### src/rtl/cmd_packetizer_if.sv
// Bus bundle for cmd_packetizer: command input handshake, serialised word stream and FIFO level.
// The packetizer attaches through the master modport; the command source/word sink uses slave.
interface cmd_packetizer_if #(
    parameter int CMD_W   = 5,
    parameter int COORD_W = 14,
    parameter int WORD_W  = 4,
    parameter int DEPTH   = 4
);
    localparam int LVL_W = $clog2(DEPTH + 1);

    // valid/ready: a transfer happens on a rising clk edge where both are high; the source holds
    // payload and valid stable until that edge, and ready never depends combinationally on valid.
    logic               in_valid;
    logic               in_ready;
    logic [CMD_W-1:0]   in_cmd;
    logic [COORD_W-1:0] in_x;
    logic [COORD_W-1:0] in_y;
    logic               out_valid;
    logic               out_ready;
    logic [WORD_W-1:0]  out_word;
    logic               out_first;
    logic               out_last;
    logic [LVL_W-1:0]   fifo_level;

    modport master (
        input  in_valid, in_cmd, in_x, in_y, out_ready,
        output in_ready, out_valid, out_word, out_first, out_last, fifo_level
    );

    modport slave (
        output in_valid, in_cmd, in_x, in_y, out_ready,
        input  in_ready, out_valid, out_word, out_first, out_last, fifo_level
    );
endinterface

### src/rtl/cmd_packetizer.sv
// Buffers (cmd, x, y) commands in a DEPTH-entry FIFO and streams each as LSW-first WORD_W-bit words.
// Optional feature macro: PKT_CHECKSUM_EN appends an XOR checksum word to every packet.
module cmd_packetizer #(
    parameter int CMD_W   = 5,
    parameter int COORD_W = 14,
    parameter int WORD_W  = 4,
    parameter int DEPTH   = 4
) (
    input  logic             clk,
    input  logic             reset,
    cmd_packetizer_if.master bus,
    output logic             state_o
);
    localparam int CW = (CMD_W + WORD_W - 1) / WORD_W;
    localparam int XW = (COORD_W + WORD_W - 1) / WORD_W;
    localparam int DW = CW + 2 * XW;
`ifdef PKT_CHECKSUM_EN
    localparam int NW = DW + 1;
`else
    localparam int NW = DW;
`endif
    localparam int IDX_W = $clog2(NW);
    localparam int PTR_W = $clog2(DEPTH);
    localparam int LVL_W = $clog2(DEPTH + 1);

    typedef logic [NW-1:0][WORD_W-1:0] pkt_t;
    typedef enum logic {IDLE = 1'b0, SEND = 1'b1} state_t;

    state_t               state_q;
    logic [IDX_W-1:0]     idx_q;
    logic [PTR_W-1:0]     wr_ptr_q;
    logic [PTR_W-1:0]     rd_ptr_q;
    logic [LVL_W-1:0]     level_q;
    logic                 ready_en_q;
    logic                 out_valid_q;
    logic                 out_first_q;
    logic                 out_last_q;
    logic [WORD_W-1:0]    out_word_q;
    pkt_t                 mem_q [DEPTH];

    logic [DW*WORD_W-1:0] data_flat;
    pkt_t                 pkt_in;
    pkt_t                 head;
    pkt_t                 next_head;
    logic [PTR_W-1:0]     rd_ptr_nxt;
    logic [IDX_W-1:0]     idx_nxt;
    logic                 full;
    logic                 push;
    logic                 pop;

    // Fields are zero-extended to whole words and stacked cmd | x | y from word 0 upward.
    always_comb begin
        data_flat = '0;
        data_flat[CMD_W-1:0] = bus.in_cmd;
        data_flat[CW*WORD_W +: COORD_W] = bus.in_x;
        data_flat[(CW+XW)*WORD_W +: COORD_W] = bus.in_y;
    end

`ifdef PKT_CHECKSUM_EN
    logic [WORD_W-1:0] csum;
    always_comb begin
        csum = '0;
        for (int k = 0; k < DW; k++) begin
            csum = csum ^ data_flat[k*WORD_W +: WORD_W];
        end
    end
    assign pkt_in = pkt_t'({csum, data_flat});
`else
    assign pkt_in = pkt_t'(data_flat);
`endif

    assign rd_ptr_nxt = rd_ptr_q + 1'b1;
    assign head       = mem_q[rd_ptr_q];
    assign next_head  = mem_q[rd_ptr_nxt];
    assign idx_nxt    = idx_q + 1'b1;
    assign full       = (level_q == LVL_W'(DEPTH));
    assign push       = bus.in_valid && bus.in_ready;
    assign pop        = out_valid_q && bus.out_ready && out_last_q;

    assign bus.in_ready   = ready_en_q && !full;
    assign bus.out_valid  = out_valid_q;
    assign bus.out_word   = out_word_q;
    assign bus.out_first  = out_first_q;
    assign bus.out_last   = out_last_q;
    assign bus.fifo_level = level_q;
    assign state_o        = (state_q == SEND);

    always_ff @(posedge clk) begin
        if (push) begin
            mem_q[wr_ptr_q] <= pkt_in;
        end
    end

    always_ff @(posedge clk or posedge reset) begin
        if (reset) begin
            state_q     <= IDLE;
            idx_q       <= '0;
            wr_ptr_q    <= '0;
            rd_ptr_q    <= '0;
            level_q     <= '0;
            ready_en_q  <= 1'b0;
            out_valid_q <= 1'b0;
            out_first_q <= 1'b0;
            out_last_q  <= 1'b0;
            out_word_q  <= '0;
        end else begin
            ready_en_q <= 1'b1;
            if (push) begin
                wr_ptr_q <= wr_ptr_q + 1'b1;
            end
            if (pop) begin
                rd_ptr_q <= rd_ptr_nxt;
            end
            if (push && !pop) begin
                level_q <= level_q + 1'b1;
            end else if (pop && !push) begin
                level_q <= level_q - 1'b1;
            end

            case (state_q)
                IDLE: begin
                    if (level_q != '0) begin
                        state_q     <= SEND;
                        idx_q       <= '0;
                        out_valid_q <= 1'b1;
                        out_word_q  <= head[0];
                        out_first_q <= 1'b1;
                        out_last_q  <= 1'b0;
                    end
                end
                SEND: begin
                    if (bus.out_ready) begin
                        if (out_last_q) begin
                            idx_q <= '0;
                            // Only entries already stored may follow without a bubble.
                            if (level_q > LVL_W'(1)) begin
                                out_word_q  <= next_head[0];
                                out_first_q <= 1'b1;
                                out_last_q  <= 1'b0;
                            end else begin
                                state_q     <= IDLE;
                                out_valid_q <= 1'b0;
                                out_word_q  <= '0;
                                out_first_q <= 1'b0;
                                out_last_q  <= 1'b0;
                            end
                        end else begin
                            idx_q       <= idx_nxt;
                            out_word_q  <= head[idx_nxt];
                            out_first_q <= 1'b0;
                            out_last_q  <= (idx_nxt == IDX_W'(NW - 1));
                        end
                    end
                end
                default: state_q <= IDLE;
            endcase
        end
    end
endmodule

### src/flat_wrapper.sv
// flat-port wrapper written by rule: the top's interface ports become plain ports
module cmd_packetizer_flat 
#(
    parameter int CMD_W   = 5,
    parameter int COORD_W = 14,
    parameter int WORD_W  = 4,
    parameter int DEPTH   = 4
)
  (clk, reset, state_o, bus_in_valid, bus_in_cmd, bus_in_x, bus_in_y, bus_out_ready, bus_in_ready, bus_out_valid, bus_out_word, bus_out_first, bus_out_last, bus_fifo_level);
  cmd_packetizer_if #(.CMD_W(CMD_W), .COORD_W(COORD_W), .WORD_W(WORD_W), .DEPTH(DEPTH)) bus_i ();
  input  logic clk;
  input  logic reset;
  output logic state_o;
  input wire logic [$bits(bus_i.in_valid)-1:0] bus_in_valid;
  input wire logic [$bits(bus_i.in_cmd)-1:0] bus_in_cmd;
  input wire logic [$bits(bus_i.in_x)-1:0] bus_in_x;
  input wire logic [$bits(bus_i.in_y)-1:0] bus_in_y;
  input wire logic [$bits(bus_i.out_ready)-1:0] bus_out_ready;
  output wire logic [$bits(bus_i.in_ready)-1:0] bus_in_ready;
  output wire logic [$bits(bus_i.out_valid)-1:0] bus_out_valid;
  output wire logic [$bits(bus_i.out_word)-1:0] bus_out_word;
  output wire logic [$bits(bus_i.out_first)-1:0] bus_out_first;
  output wire logic [$bits(bus_i.out_last)-1:0] bus_out_last;
  output wire logic [$bits(bus_i.fifo_level)-1:0] bus_fifo_level;
  assign bus_i.in_valid = bus_in_valid;
  assign bus_i.in_cmd = bus_in_cmd;
  assign bus_i.in_x = bus_in_x;
  assign bus_i.in_y = bus_in_y;
  assign bus_i.out_ready = bus_out_ready;
  assign bus_in_ready = bus_i.in_ready;
  assign bus_out_valid = bus_i.out_valid;
  assign bus_out_word = bus_i.out_word;
  assign bus_out_first = bus_i.out_first;
  assign bus_out_last = bus_i.out_last;
  assign bus_fifo_level = bus_i.fifo_level;
  cmd_packetizer #(.CMD_W(CMD_W), .COORD_W(COORD_W), .WORD_W(WORD_W), .DEPTH(DEPTH)) u_core (.clk(clk), .reset(reset), .bus(bus_i), .state_o(state_o));
endmodule
### config.mk
export PLATFORM = ihp-sg13g2
export DESIGN_NAME = cmd_packetizer_flat
export DESIGN_NICKNAME = d
export VERILOG_FILES = /design/src/rtl/cmd_packetizer_if.sv /design/src/rtl/cmd_packetizer.sv /design/src/flat_wrapper.sv
export SDC_FILE = /design/constraint.sdc
export NUM_CORES = 1
export LEC_CHECK = 0
export BUFFER_PORTS_ARGS = -buffer_cell sg13g2_buf_4
export CAP_MARGIN = 30
export CORE_MARGIN = 24
export CORE_UTILIZATION = 54
export CTS_CLUSTER_SIZE = 7
export DETAILED_ROUTE_END_ITERATION = 8
export PLACE_DENSITY_LB_ADDON = 0.12
export SLEW_MARGIN = 15
export SYNTH_ARGS = -nofsm -noshare
export SYNTH_HDL_FRONTEND = slang
export SYNTH_SLANG_ARGS = --single-unit
### constraint.sdc
create_clock -name clk -period 1 [get_ports clk]
set_input_delay 0.2 -clock clk [delete_from_list [all_inputs] [get_ports clk]]
set_output_delay 0.2 -clock clk [all_outputs]
set_load 0.02 [all_outputs]
==> summary.txt, run 1 <==
Route
  • Via-per-instance ratio: 5.782
  • Final WL: 25090 um
  • DR iter-0 viols: 256
  • Wirelength per Cell: 29.45 um
  • Detail Route Antenna Nets: 0
  • DR pass1 iterations: 4
  • DR vias: 4926
  • DRC: 0

Yosys
  • Register area share after synthesis: 54.77%
  • Top cell type's share of synthesized area: 54.77%
  • Number of synthesis warnings: 1
  • Synth area leader: dfrbpq_1
  • Mean Syn Cell Area: 26.82 um2
  • Netlist cell types: 33
  • Mapped Cells: 507
  • Top post-synthesis cells by area: dfrbpq_1 55%, mux2_1 18%, mux4_1 10%, buf_16 3.0%, buf_8 1.7%
  • Number of synthesized register bits: 152
  • Post-synthesis cell area: 13600 um2

Finish
  • Final core occ: 76.58%
  • Nets@finish: 883
  • Finished Cell Area: 18800 um2
  • Most common cell after layout, fill and taps aside: dfrbpq_1
  • Most frequent cells in the layout: 145 x dfrbpq_1, 136 x mux2_1, 133 x tiehi
  • Layout cell share with drive strength beyond 1: 22.42%
  • Area delta synth->final: 38.28%
  • Diode count: 0

Clock tree
  • CTS tree: done
  • Clock Tree Root: buf_8
  • Worst-path clk slew: 0.03 ns
  • Clock buffer depth: 3
  • CTS Buf Count: 49
  • H-tree depth: 5
  • Sink Count: 152
  • Clock Latency Late Sink: 0.38 ns

Floorplan
  • IO Pins: 49
  • Die Area: 42710 um2
  • CORE AREA: 24550 um2
  • Die H: 206.7 um
  • Initial core utilization: 55.38%
  • Die X: 206.7 um
  • Tap Count: 0
  • Std cell rows: 41

STA
  • Relative slew margins: 91.36%
  • Endpoints failing setup: 145
  • Max-fanout violation count: 1
  • Least-Margin Pin Slew: 0.2167 ns
  • Final hold vios: 0
  • Fmax: 856.9 MHz
  • Max Slew Vio Count: 0
  • Hold WS: 0.02966 ns
  • Clk_skew: 0.006085 ns
  • Tcrit/Tclk final: 116.7%
  • Final min period: 1.167 ns
  • RSZ-0062 raised after global routing: yes
  • Final setup margin: -0.1671 ns

Setup path
  • Critical path type: register to register
  • Crit-path max FO: 7
  • Crit path arrival time: 1.41 ns
  • CP Capture Type: register
  • Critical path required time: 1.25 ns
  • Crit path launch type: register

Placement
  • DP Worst Slack: -0.2263 ns
  • Placed cell area: 15810 um2
  • DP HPWL: 18210 um
  • Count of port buffers added during placement: 48
  • RePlAce Congestion: 0.5174

GRT
  • Pin count of the biggest net entering global routing: 17
  • Antenna violations before repair: 0
  • First-pass GRT wire length: 37820 um
  • Grt ovf: 0
  • Tot GR Track Use: 7.862%
  • Vias in the first global route: 5318

Power
  • Worst VDD drop: 0.01142 V
  • Clock share of power: 24.4%
  • Sequential Power Share: 47.7%
  • Sw Pwr: 6.013 mW
  • Logic pwr share: 27.8%
  • Final Power: 28.12 mW
  • Net Sw Frac: 21.38%
  • P_int: 22.10 mW
  • Pwr dens: 1496 nW/um2
  • P_leak: 558.4 nW

Hold path
  • Hold WC Path Type: primary input to register

Outcome
  • Status: complete, but fails checks
  • Failing checks: max-fanout violations, negative setup slack

Job
  • Number of max-cap violations: 0
[worst max-delay path: stages, from the launching register on]
cell and delay, ns:
dfrbpq_2 0.20, nor2_2 0.04, a21oi_2 0.10, and2_2 0.16, nand3b_1 0.14, buf_8 0.16
buf_16 0.10, mux2_1 0.14
[flip-flops by register name, indices dropped and copies added (netlist names)]
register,flops
u_core.bus.fifo_level,3
u_core.bus.out_first,1
u_core.bus.out_last,1
u_core.bus.out_valid,1
u_core.bus.out_word,4
u_core.idx_q,4
u_core.mem_q,132
u_core.rd_ptr_q,2
u_core.ready_en_q,1
u_core.state_o,1
u_core.wr_ptr_q,2
[final timing paths]
kind                                               start                     end  cells past startpoint  slack [ns]
worst max-delay path            u_core.bus.fifo_level[1]     u_core.mem_q[2][12]                      7       -0.17
worst min-delay path                         bus_in_x[4]      u_core.mem_q[3][9]                      2        0.03
worst max register to register  u_core.bus.fifo_level[1]     u_core.mem_q[2][12]                      7       -0.17
worst min register to register        u_core.mem_q[2][8]      u_core.mem_q[2][8]                      1        0.32
max in group asynchronous                          reset  u_core.bus.out_word[2]                      3        0.60
min in group asynchronous                          reset          u_core.state_o                      2        0.21
[per-stage QoR]
step / std cells / setup TNS (ns)
after floorplan: 639 / -27.01
after global placement: 769 / -12.08
after detailed placement: 769 / -14.57
after CTS: 834 / -14.75
after global routing: 852 / -25.40
final: 852 / -17.09
[timing repair]
| item | 4_1_cts | 5_1_grt |
|---|---|---|
| endpoints found under the setup margin | 145 | 150 |
| hold endpoints to repair | 0 | 12 |
| gates resized for setup | 68 | 35 |
| setup buffers | 9 | 12 |
| hold buffers | 0 | 7 |
| pin swaps | 11 | 14 |
| gates cloned | 0 | 0 |
[power by group through the flow]
stage | clock [mW] | sequential, mW | combinational (mW)
global route | 7.23 | 13.7 | 8.31
detailed placement | 0 | 13.5 | 6.85
finish | 6.87 | 13.4 | 7.82
global placement | 0 | 13.3 | 6.75
CTS | 6.90 | 13.4 | 7.45
floorplan | 0 | 13.0 | 5.39
[layout make-up]
| cell class | instances | area (um2) |
|---|---|---|
| flip-flops and latches | 152 | 7459 |
| fillers | 896 | 5750 |
| multi-input cells | 303 | 5245 |
| repair buffers | 199 | 3538 |
| clock buffers | 49 | 1504 |
| tie cells | 133 | 965.3 |
| clock inverters | 8 | 43.55 |
| inverters | 8 | 43.55 |
[kinds of logic (layout without fill, tap and decap cells)]
| family | count (synthesis) | in the layout | share of synthesized area (%) |
|---|---|---|---|
| AOI/OAI and AO/OA | 45 | 45 | 3.575 |
| xor gates and xnor gates | 9 | 9 | 0.9609 |
| buffers and inverters | 51 | 264 | 6.940 |
| DFF | 152 | 152 | 54.77 |
| muxes | 173 | 173 | 28.52 |
| other | 1 | 133 | 0.05338 |
| and+or+nand+nor | 76 | 76 | 5.178 |
[synth_stat cells (all sizes together)]
library cell / n
a21o: 6
a21oi: 14
a221oi: 7
a22oi: 7
and2: 5
and3: 4
and4: 2
buf: 43
dfrbpq: 152
inv: 8
mux2: 136
mux4: 37
nand2: 13
nand2b: 8
nand3: 5
nand3b: 3
nand4: 6
nor2: 13
nor2b: 4
nor3: 3
nor4: 2
o21ai: 11
or2: 6
or3: 2
tiehi: 1
xnor2: 7
xor2: 2
[per-layer routing]
metal | vias to the layer above | global-route usage [%] | wire length (um) | share of wire, %
Metal1 | 2597 | - | - | -
Metal2 | 2251 | 19.61 | 13940 | 56
Metal3 | 76 | 12.49 | 10790 | 43
Metal4 | 2 | 0.1041 | 354 | 1.4
Metal5 | - | 0 | 3 | 0.012
No activity file was read; power rests on OpenSTA's default activity.
==> run 2, diff against run 1 <==
- CORE_UTILIZATION: 54 -> 55
- CTS_BUF_LIST: not set -> sg13g2_buf_4 sg13g2_buf_8
- GPL_ROUTABILITY_DRIVEN: not set -> 0
==> run 2 against run 1 <==
The run still ends with max-fanout violations, negative setup slack unresolved. Combinational power is 2% lower. Clock skew hardly changed. Worst hold slack better by 0.067 ns. Maximum frequency is 4.5% lower. Critical endpoint is now u_core.bus.out_word[0]. Sequential share of layout area is 1.8 points higher.
==> summary.txt, run 2 (same netlist as run 1, synthesis figures left out) <==
Setup path
  • Crit-path max FO: 6 (-1)
  • CP top delay family: compound AO/OA/AOI/OAI gates
  • Slowest CP cell: mux4_1
  • Crit path arrival time: 1.41 ns (about the same)
  • Critical path cell sequence: buf_16, mux4_1, nand3_1, a221oi_1, and4_1, a21o_1
  • Number of stages on the worst setup path: 6 (-1)
  • Buf/Inv on CP: 1 (-1)
  • CP peak stage delay: 0.22 ns (+0.02 ns)
  • Critical path type: register to register
  • CP Capture Type: register
  • Crit path launch type: register
  • Critical path required time: 1.19 ns (-0.06 ns)
  • Cells on worst reg2reg path: 6 (-1)

STA
  • RSZ-0062 raised after global routing: yes
  • Endpoints failing setup: 145 (unchanged)
  • Final min period: 1.221 ns (+0.05436 ns)
  • Max Slew Vio Count: 0 (unchanged)
  • Fmax: 818.7 MHz (-4.5%)
  • Relative slew margins: 92.60% (+1.2 points)
  • Tcrit/Tclk final: 122.1% (+5.4 points)
  • Final hold vios: 0 (unchanged)
  • Max-fanout violation count: 1 (unchanged)
  • Final setup margin: -0.2214 ns (-0.05436 ns)
  • Clk_skew: 0.006308 ns (+0.0002228 ns)
  • Hold WS: 0.09673 ns (+0.06707 ns)
  • Least-Margin Pin Slew: 0.1855 ns (-0.03116 ns)

Placement
  • Count of port buffers added during placement: 48 (unchanged)
  • DP HPWL: 17560 um (-3.6%)
  • DP Worst Slack: -0.2816 ns (-0.05537 ns)
  • Placed cell area: 15750 um2 (-0.39%)

Clock tree
  • Clock buffer depth: 3 (unchanged)
  • CTS Buf Count: 49 (unchanged)
  • Worst-path clk slew: 0.03 ns (about the same)
  • H-tree depth: 5 (unchanged)
  • Clock Latency Late Sink: 0.31 ns (-0.07 ns)
  • CTS tree: done
  • Sink Count: 152 (unchanged)
  • Clock Tree Root: buf_8

Finish
  • Area delta synth->final: 32.31%
  • Layout cell share with drive strength beyond 1: 23.12% (+0.70 points)
  • Sequential Area: 7461 um2 (about the same)
  • Most common cell after layout, fill and taps aside: dfrbpq_1
  • Final core occ: 75.80% (-0.78 points)
  • Diode count: 0 (unchanged)
  • Fillers: 889 (-0.78%)
  • Nets@finish: 870 (-1.5%)
  • Footprint of the multi-input gates: 5251 um2 (+0.10%)
  • Max reg flops: 132 (unchanged)
  • Most frequent cells in the layout: 144 x dfrbpq_1, 136 x mux2_1, 133 x tiehi
  • Finished Cell Area: 17990 um2 (-4.3%)
  • Biggest register: u_core.mem_q

Outcome
  • Status: complete, but fails checks
  • Failing checks: max-fanout violations, negative setup slack

Route
  • DR vias: 4883 (-0.87%)
  • DR pass1 iterations: 4 (unchanged)
  • DRC: 0 (unchanged)
  • DR iter-0 viols: 197 (-23%)
  • Via-per-instance ratio: 5.820 (+0.66%)
  • Detail Route Antenna Nets: 0 (unchanged)
  • Wirelength per Cell: 29.27 um (-0.60%)
  • Final WL: 24560 um (-2.1%)

Power
  • Worst VDD drop: 0.01860 V (+63%)
  • Pwr dens: 1481 nW/um2 (-0.96%)
  • P_leak: 537.9 nW (-3.7%)
  • Final Power: 26.65 mW (-5.2%)

GRT
  • Antenna violations before repair: 0 (unchanged)
  • Grt ovf: 0 (unchanged)
  • Pin count of the biggest net entering global routing: 17 (unchanged)
  • Tot GR Track Use: 7.949% (+0.088 points)
  • Vias in the first global route: 5435 (+2.2%)
  • First-pass GRT wire length: 38390 um (+1.5%)

Floorplan
  • Die H: 205.2 um (-0.70%)
  • Die X: 205.2 um (-0.70%)
  • Tap Count: 0 (unchanged)
  • Std cell rows: 40 (-2.4%)
  • IO Pins: 49 (unchanged)
  • Initial core utilization: 57.29% (+1.9 points)
  • Die Area: 42120 um2 (-1.4%)
  • CORE AREA: 23730 um2 (-3.3%)

Hold path
  • WHS Path Cells: 2 (unchanged)
  • Hold WC Path Type: primary input to register

Job
  • Number of max-cap violations: 0 (unchanged)
run 2: area by class of cell:
type / instances / area share [%]
clock inverter: 8 / 0.2421
tie: 133 / 5.366
multi-input combinational: 303 / 29.19
timing repair buffer: 186 / 17.06
inverter: 8 / 0.2421
clock buffer: 49 / 6.425
sequential: 152 / 41.48
run 2: per-stage QoR:
step | std cells | TNS (ns)
after global placement | 757 | -10.70
final | 839 | -16.45
after CTS | 832 | -13.00
after global routing | 839 | -26.07
after floorplan | 639 | -27.01
after detailed placement | 757 | -13.13
run 2: final timing paths:
| kind | startpoint | endpoint | slack (ns) |
|---|---|---|---|
| max in group asynchronous | reset | u_core.bus.out_first | 0.57 |
| hold / removal | bus_in_x[3] | u_core.mem_q[2][8] | 0.1 |
| hold reg to reg | u_core.mem_q[0][8] | u_core.mem_q[0][8] | 0.31 |
| setup / recovery | u_core.rd_ptr_q[0] | u_core.bus.out_word[0] | -0.22 |
| min in group asynchronous | reset | u_core.bus.fifo_level[0] | 0.24 |
| setup reg to reg | u_core.rd_ptr_q[0] | u_core.bus.out_word[0] | -0.22 |
run 2: worst reg2reg max path, stage delays in order, from the launching register on:
cell and delay, ns:
dfrbpq_2 0.21, buf_16 0.09, mux4_1 0.22, nand3_1 0.09, a221oi_1 0.20, and4_1 0.18
a21o_1 0.10
run 2: report_power, final:
part	internal, mW	total, mW	switching [mW]
logic	5.01	7.66	2.65
clock network	3.60	5.51	1.90
registers	12.2	13.5	1.25
run 2: routing by layer:
metal   wire (um)  global-route usage (%)  vias to the layer above
Metal5         15                       0                        -
Metal4        362                       0                        2
Metal3      10580                   12.60                       62
Metal2      13600                   19.99                     2254
Metal1          -                       -                     2565
run 2: repair_timing:
action                                  CTS  global route
hold buffers                              0             0
endpoints found under the setup margin  139           149
resized for setup                        68            21
cloned                                    0             0
setup buffers                            18            10
pin swaps                                20            10
==> run 3, diff against run 2 <==
- ABC_AREA: not set -> 1
==> run 3 against run 2 <==
The run still ends with max-fanout violations, negative setup slack unresolved. Die area increased by 2.7%. Area after synthesis increased by 3.5%. Maximum frequency decreased by 3.6%. Setup slack got worse by 0.045 ns. Critical endpoint unchanged. Utilization increased by 6.3 points. Design area increased by 13%. Global-route usage increased by 1.2 points.
==> summary.txt, run 3 <==
Floorplan
  • CORE AREA: 24770 um2 (+4.4%)
  • Std cell rows: 41 (+2.5%)
  • Die X: 207.9 um (+1.3%)
  • IO Pins: 49 (unchanged)
  • Die H: 207.9 um (+1.3%)
  • Die Area: 43230 um2 (+2.7%)
  • Initial core utilization: 56.79% (-0.50 points)
  • Tap Count: 0 (unchanged)

Setup path
  • CP peak stage delay: 0.21 ns (about the same)
  • Slowest CP cell: dfrbpq_2
  • Critical path required time: 1.19 ns (about the same)
  • Critical path type: register to register
  • Critical path cell sequence: buf_8, inv_8, buf_8, buf_8, buf_2, nand2b_1, nand3_1, nand3_1, nand3_1, nand2_1, nand2_1, nand2_2, nand2_2, nand2_2
  • Crit path launch type: register
  • CP Capture Type: register
  • Crit path arrival time: 1.46 ns (+0.05 ns)
  • Crit-path max FO: 8 (+2)

Finish
  • Finished Cell Area: 20340 um2 (+13%)
  • Fillers: 884 (-0.56%)
  • Most frequent cells in the layout: 186 x o21ai_1, 174 x nand2_1, 146 x dfrbpq_1
  • Finished Layout Cells: 1287 (+53%)
  • Biggest register: u_core.mem_q
  • Max reg flops: 132 (unchanged)
  • Layout cell share with drive strength beyond 1: 25.64% (+2.5 points)
  • Most common cell after layout, fill and taps aside: o21ai_1
  • Diode count: 0 (unchanged)
  • Area delta synth->final: 44.59%
  • Nets@finish: 1317 (+51%)

STA
  • RSZ-0062 raised after global routing: yes
  • Endpoints failing setup: 133 (-8.3%)
  • Tcrit/Tclk final: 126.7% (+4.5 points)
  • Final min period: 1.267 ns (+0.04520 ns)
  • Final setup margin: -0.2666 ns (-0.04520 ns)
  • Clk_skew: 0.006324 ns (+0.00001663 ns)
  • Sum of negative setup slack: -8.232 ns (+8.214 ns)
  • Relative slew margins: 91.21% (-1.4 points)
  • Fmax: 789.5 MHz (-3.6%)
  • Max-fanout violation count: 1 (unchanged)
  • Max Slew Vio Count: 0 (unchanged)
  • Final hold vios: 0 (unchanged)
  • Least-Margin Pin Slew: 0.2203 ns (+0.03483 ns)

Yosys
  • Dominant cell by count in the synthesized netlist: nand2_1
  • Synth area leader: dfrbpq_1
  • Post-synth top flop: dfrbpq_1
  • Mean Syn Cell Area: 15.53 um2 (-42%)
  • Post-synthesis cell area: 14070 um2 (+3.5%)
  • Mapped Cells: 906 (+79%)
  • Most common library cells after synthesis: 227 x nand2_1, 186 x o21ai_1, 152 x dfrbpq_1
  • Register area share after synthesis: 52.94% (-1.8 points)
  • Top post-synthesis cells by area: dfrbpq_1 53%, o21ai_1 12%, nand2_1 12%, nand3_1 3.5%, inv_1 3.1%
  • Top cell type's share of synthesized area: 52.94% (-1.8 points)
  • Number of synthesis warnings: 1 (unchanged)
  • Netlist cell types: 32 (-3.0%)
  • Number of synthesized register bits: 152 (unchanged)

Route
  • DR pass1 iterations: 5 (+1)
  • DR vias: 7199 (+47%)
  • Wirelength per Cell: 24.40 um (-17%)
  • Metal2 wire length: 16840 um (+24%)
  • DRC: 0 (unchanged)
  • DR WL Metal4: 1549 um (+330%)
  • Via-per-instance ratio: 5.594 (-3.9%)
  • Final WL: 31400 um (+28%)
  • DR iter-0 viols: 451 (+130%)
  • Metal3 Wirelength: 13010 um (+23%)
  • Detail Route Antenna Nets: 0 (unchanged)

Placement
  • Count of port buffers added during placement: 48 (unchanged)
  • DP HPWL: 21370 um (+22%)
  • Placed cell area: 16710 um2 (+6.1%)
  • # placed instances: 1204 (+59%)
  • DP Worst Slack: -0.2879 ns (-0.006296 ns)

Power
  • Worst VDD drop: 0.05806 V (+210%)
  • Final Power: 29.25 mW (+9.8%)
  • Pwr dens: 1438 nW/um2 (-2.9%)
  • P_leak: 485.8 nW (-9.7%)

Hold path
  • Hold WC Path Type: primary input to register

GRT
  • Grt ovf: 0 (unchanged)
  • Vias in the first global route: 7191 (+32%)
  • First-pass GRT wire length: 45840 um (+19%)
  • Tot GR Track Use: 9.194% (+1.2 points)
  • Pin count of the biggest net entering global routing: 17 (unchanged)
  • Antenna violations before repair: 0 (unchanged)

Clock tree
  • Clock Latency Late Sink: 0.31 ns (about the same)
  • CTS Buf Count: 49 (unchanged)
  • Worst-path clk slew: 0.03 ns (about the same)
  • Clock buffer depth: 3 (unchanged)
  • H-tree depth: 5 (unchanged)
  • Sink Count: 152 (unchanged)
  • Clock Tree Root: buf_8
  • CTS tree: done

Outcome
  • Failing checks: max-fanout violations, negative setup slack
  • Status: complete, but fails checks

Job
  • Number of max-cap violations: 0 (unchanged)
[run 3: worst max-delay path: cells and delay by family (launching register included)]
kind | cells | cell delay [ns]
and+or+nand+nor | 9 | 0.56
buffers and inverters | 5 | 0.40
DFF | 1 | 0.21
[run 3: report_power, final]
group          switching (mW)  total [mW]  internal (mW)
registers                1.28        13.4           12.1
logic                    5.08        10.3           5.26
clock network            1.94        5.55           3.61
[run 3: path summary, 6_finish.rpt]
kind,slack (ns),cells after the start,endpoint,startpoint
worst max register to register,-0.27,14,u_core.bus.out_word[0],u_core.rd_ptr_q[0]
min in group asynchronous,0.26,2,u_core.bus.out_word[1],reset
worst max-delay path,-0.27,14,u_core.bus.out_word[0],u_core.rd_ptr_q[0]
worst min-delay path,0.12,3,u_core.mem_q[1][30],bus_in_y[11]
worst min register to register,0.29,2,u_core.mem_q[2][30],u_core.mem_q[2][30]
max in group asynchronous,0.56,3,u_core.bus.fifo_level[1],reset
[run 3: cell families after synthesis]
logic type / count (synthesis) / share of synthesized area, %
simple gates: 356 / 20.16
compound gates: 246 / 16.11
flops: 152 / 52.94
other cells: 1 / 0.05159
buf+inv: 145 / 10.10
mux: 1 / 0.1290
xor+xnor: 5 / 0.5159
[run 3: what timing repair did]
| action | CTS | global route |
|---|---|---|
| endpoints found under the setup margin | 119 | 145 |
| resized for setup | 149 | 102 |
| pin swaps | 27 | 24 |
| hold buffers | 0 | 0 |
| setup buffers | 18 | 10 |
[run 3: area by class of cell]
| class | count | area, um2 | area share [%] |
|---|---|---|---|
| clock inverters | 9 | 48.99 | 0.2409 |
| multi-input cells | 608 | 5460 | 26.84 |
| inverters | 87 | 537.1 | 2.641 |
| repair buffers | 249 | 4716 | 23.18 |
| flip-flops and latches | 152 | 7457 | 36.66 |
| clock buffers | 49 | 1156 | 5.682 |
| tie cells | 133 | 965.3 | 4.746 |
[run 3: routing by layer]
| metal | GRT usage, % | part of all wire (%) | vias to the layer above |
|---|---|---|---|
| Metal3 | 14.55 | 41 | 231 |
| Metal1 | - | - | 3706 |
| Metal4 | 0.02061 | 4.9 | 0 |
| Metal2 | 23.13 | 54 | 3262 |
| Metal5 | 0 | 0 | - |
[run 3: stage by stage]
| step | util, % | hold slack (ns) |
|---|---|---|
| finish | 82.11 | 0.1243 |
| global route | 82.11 | 0.09728 |
| CTS | 78.58 | 0.1033 |
| detailed placement | 67.47 | 0.2783 |
| global placement | 67.47 | 0.2756 |
| floorplan | - | 0.2646 |
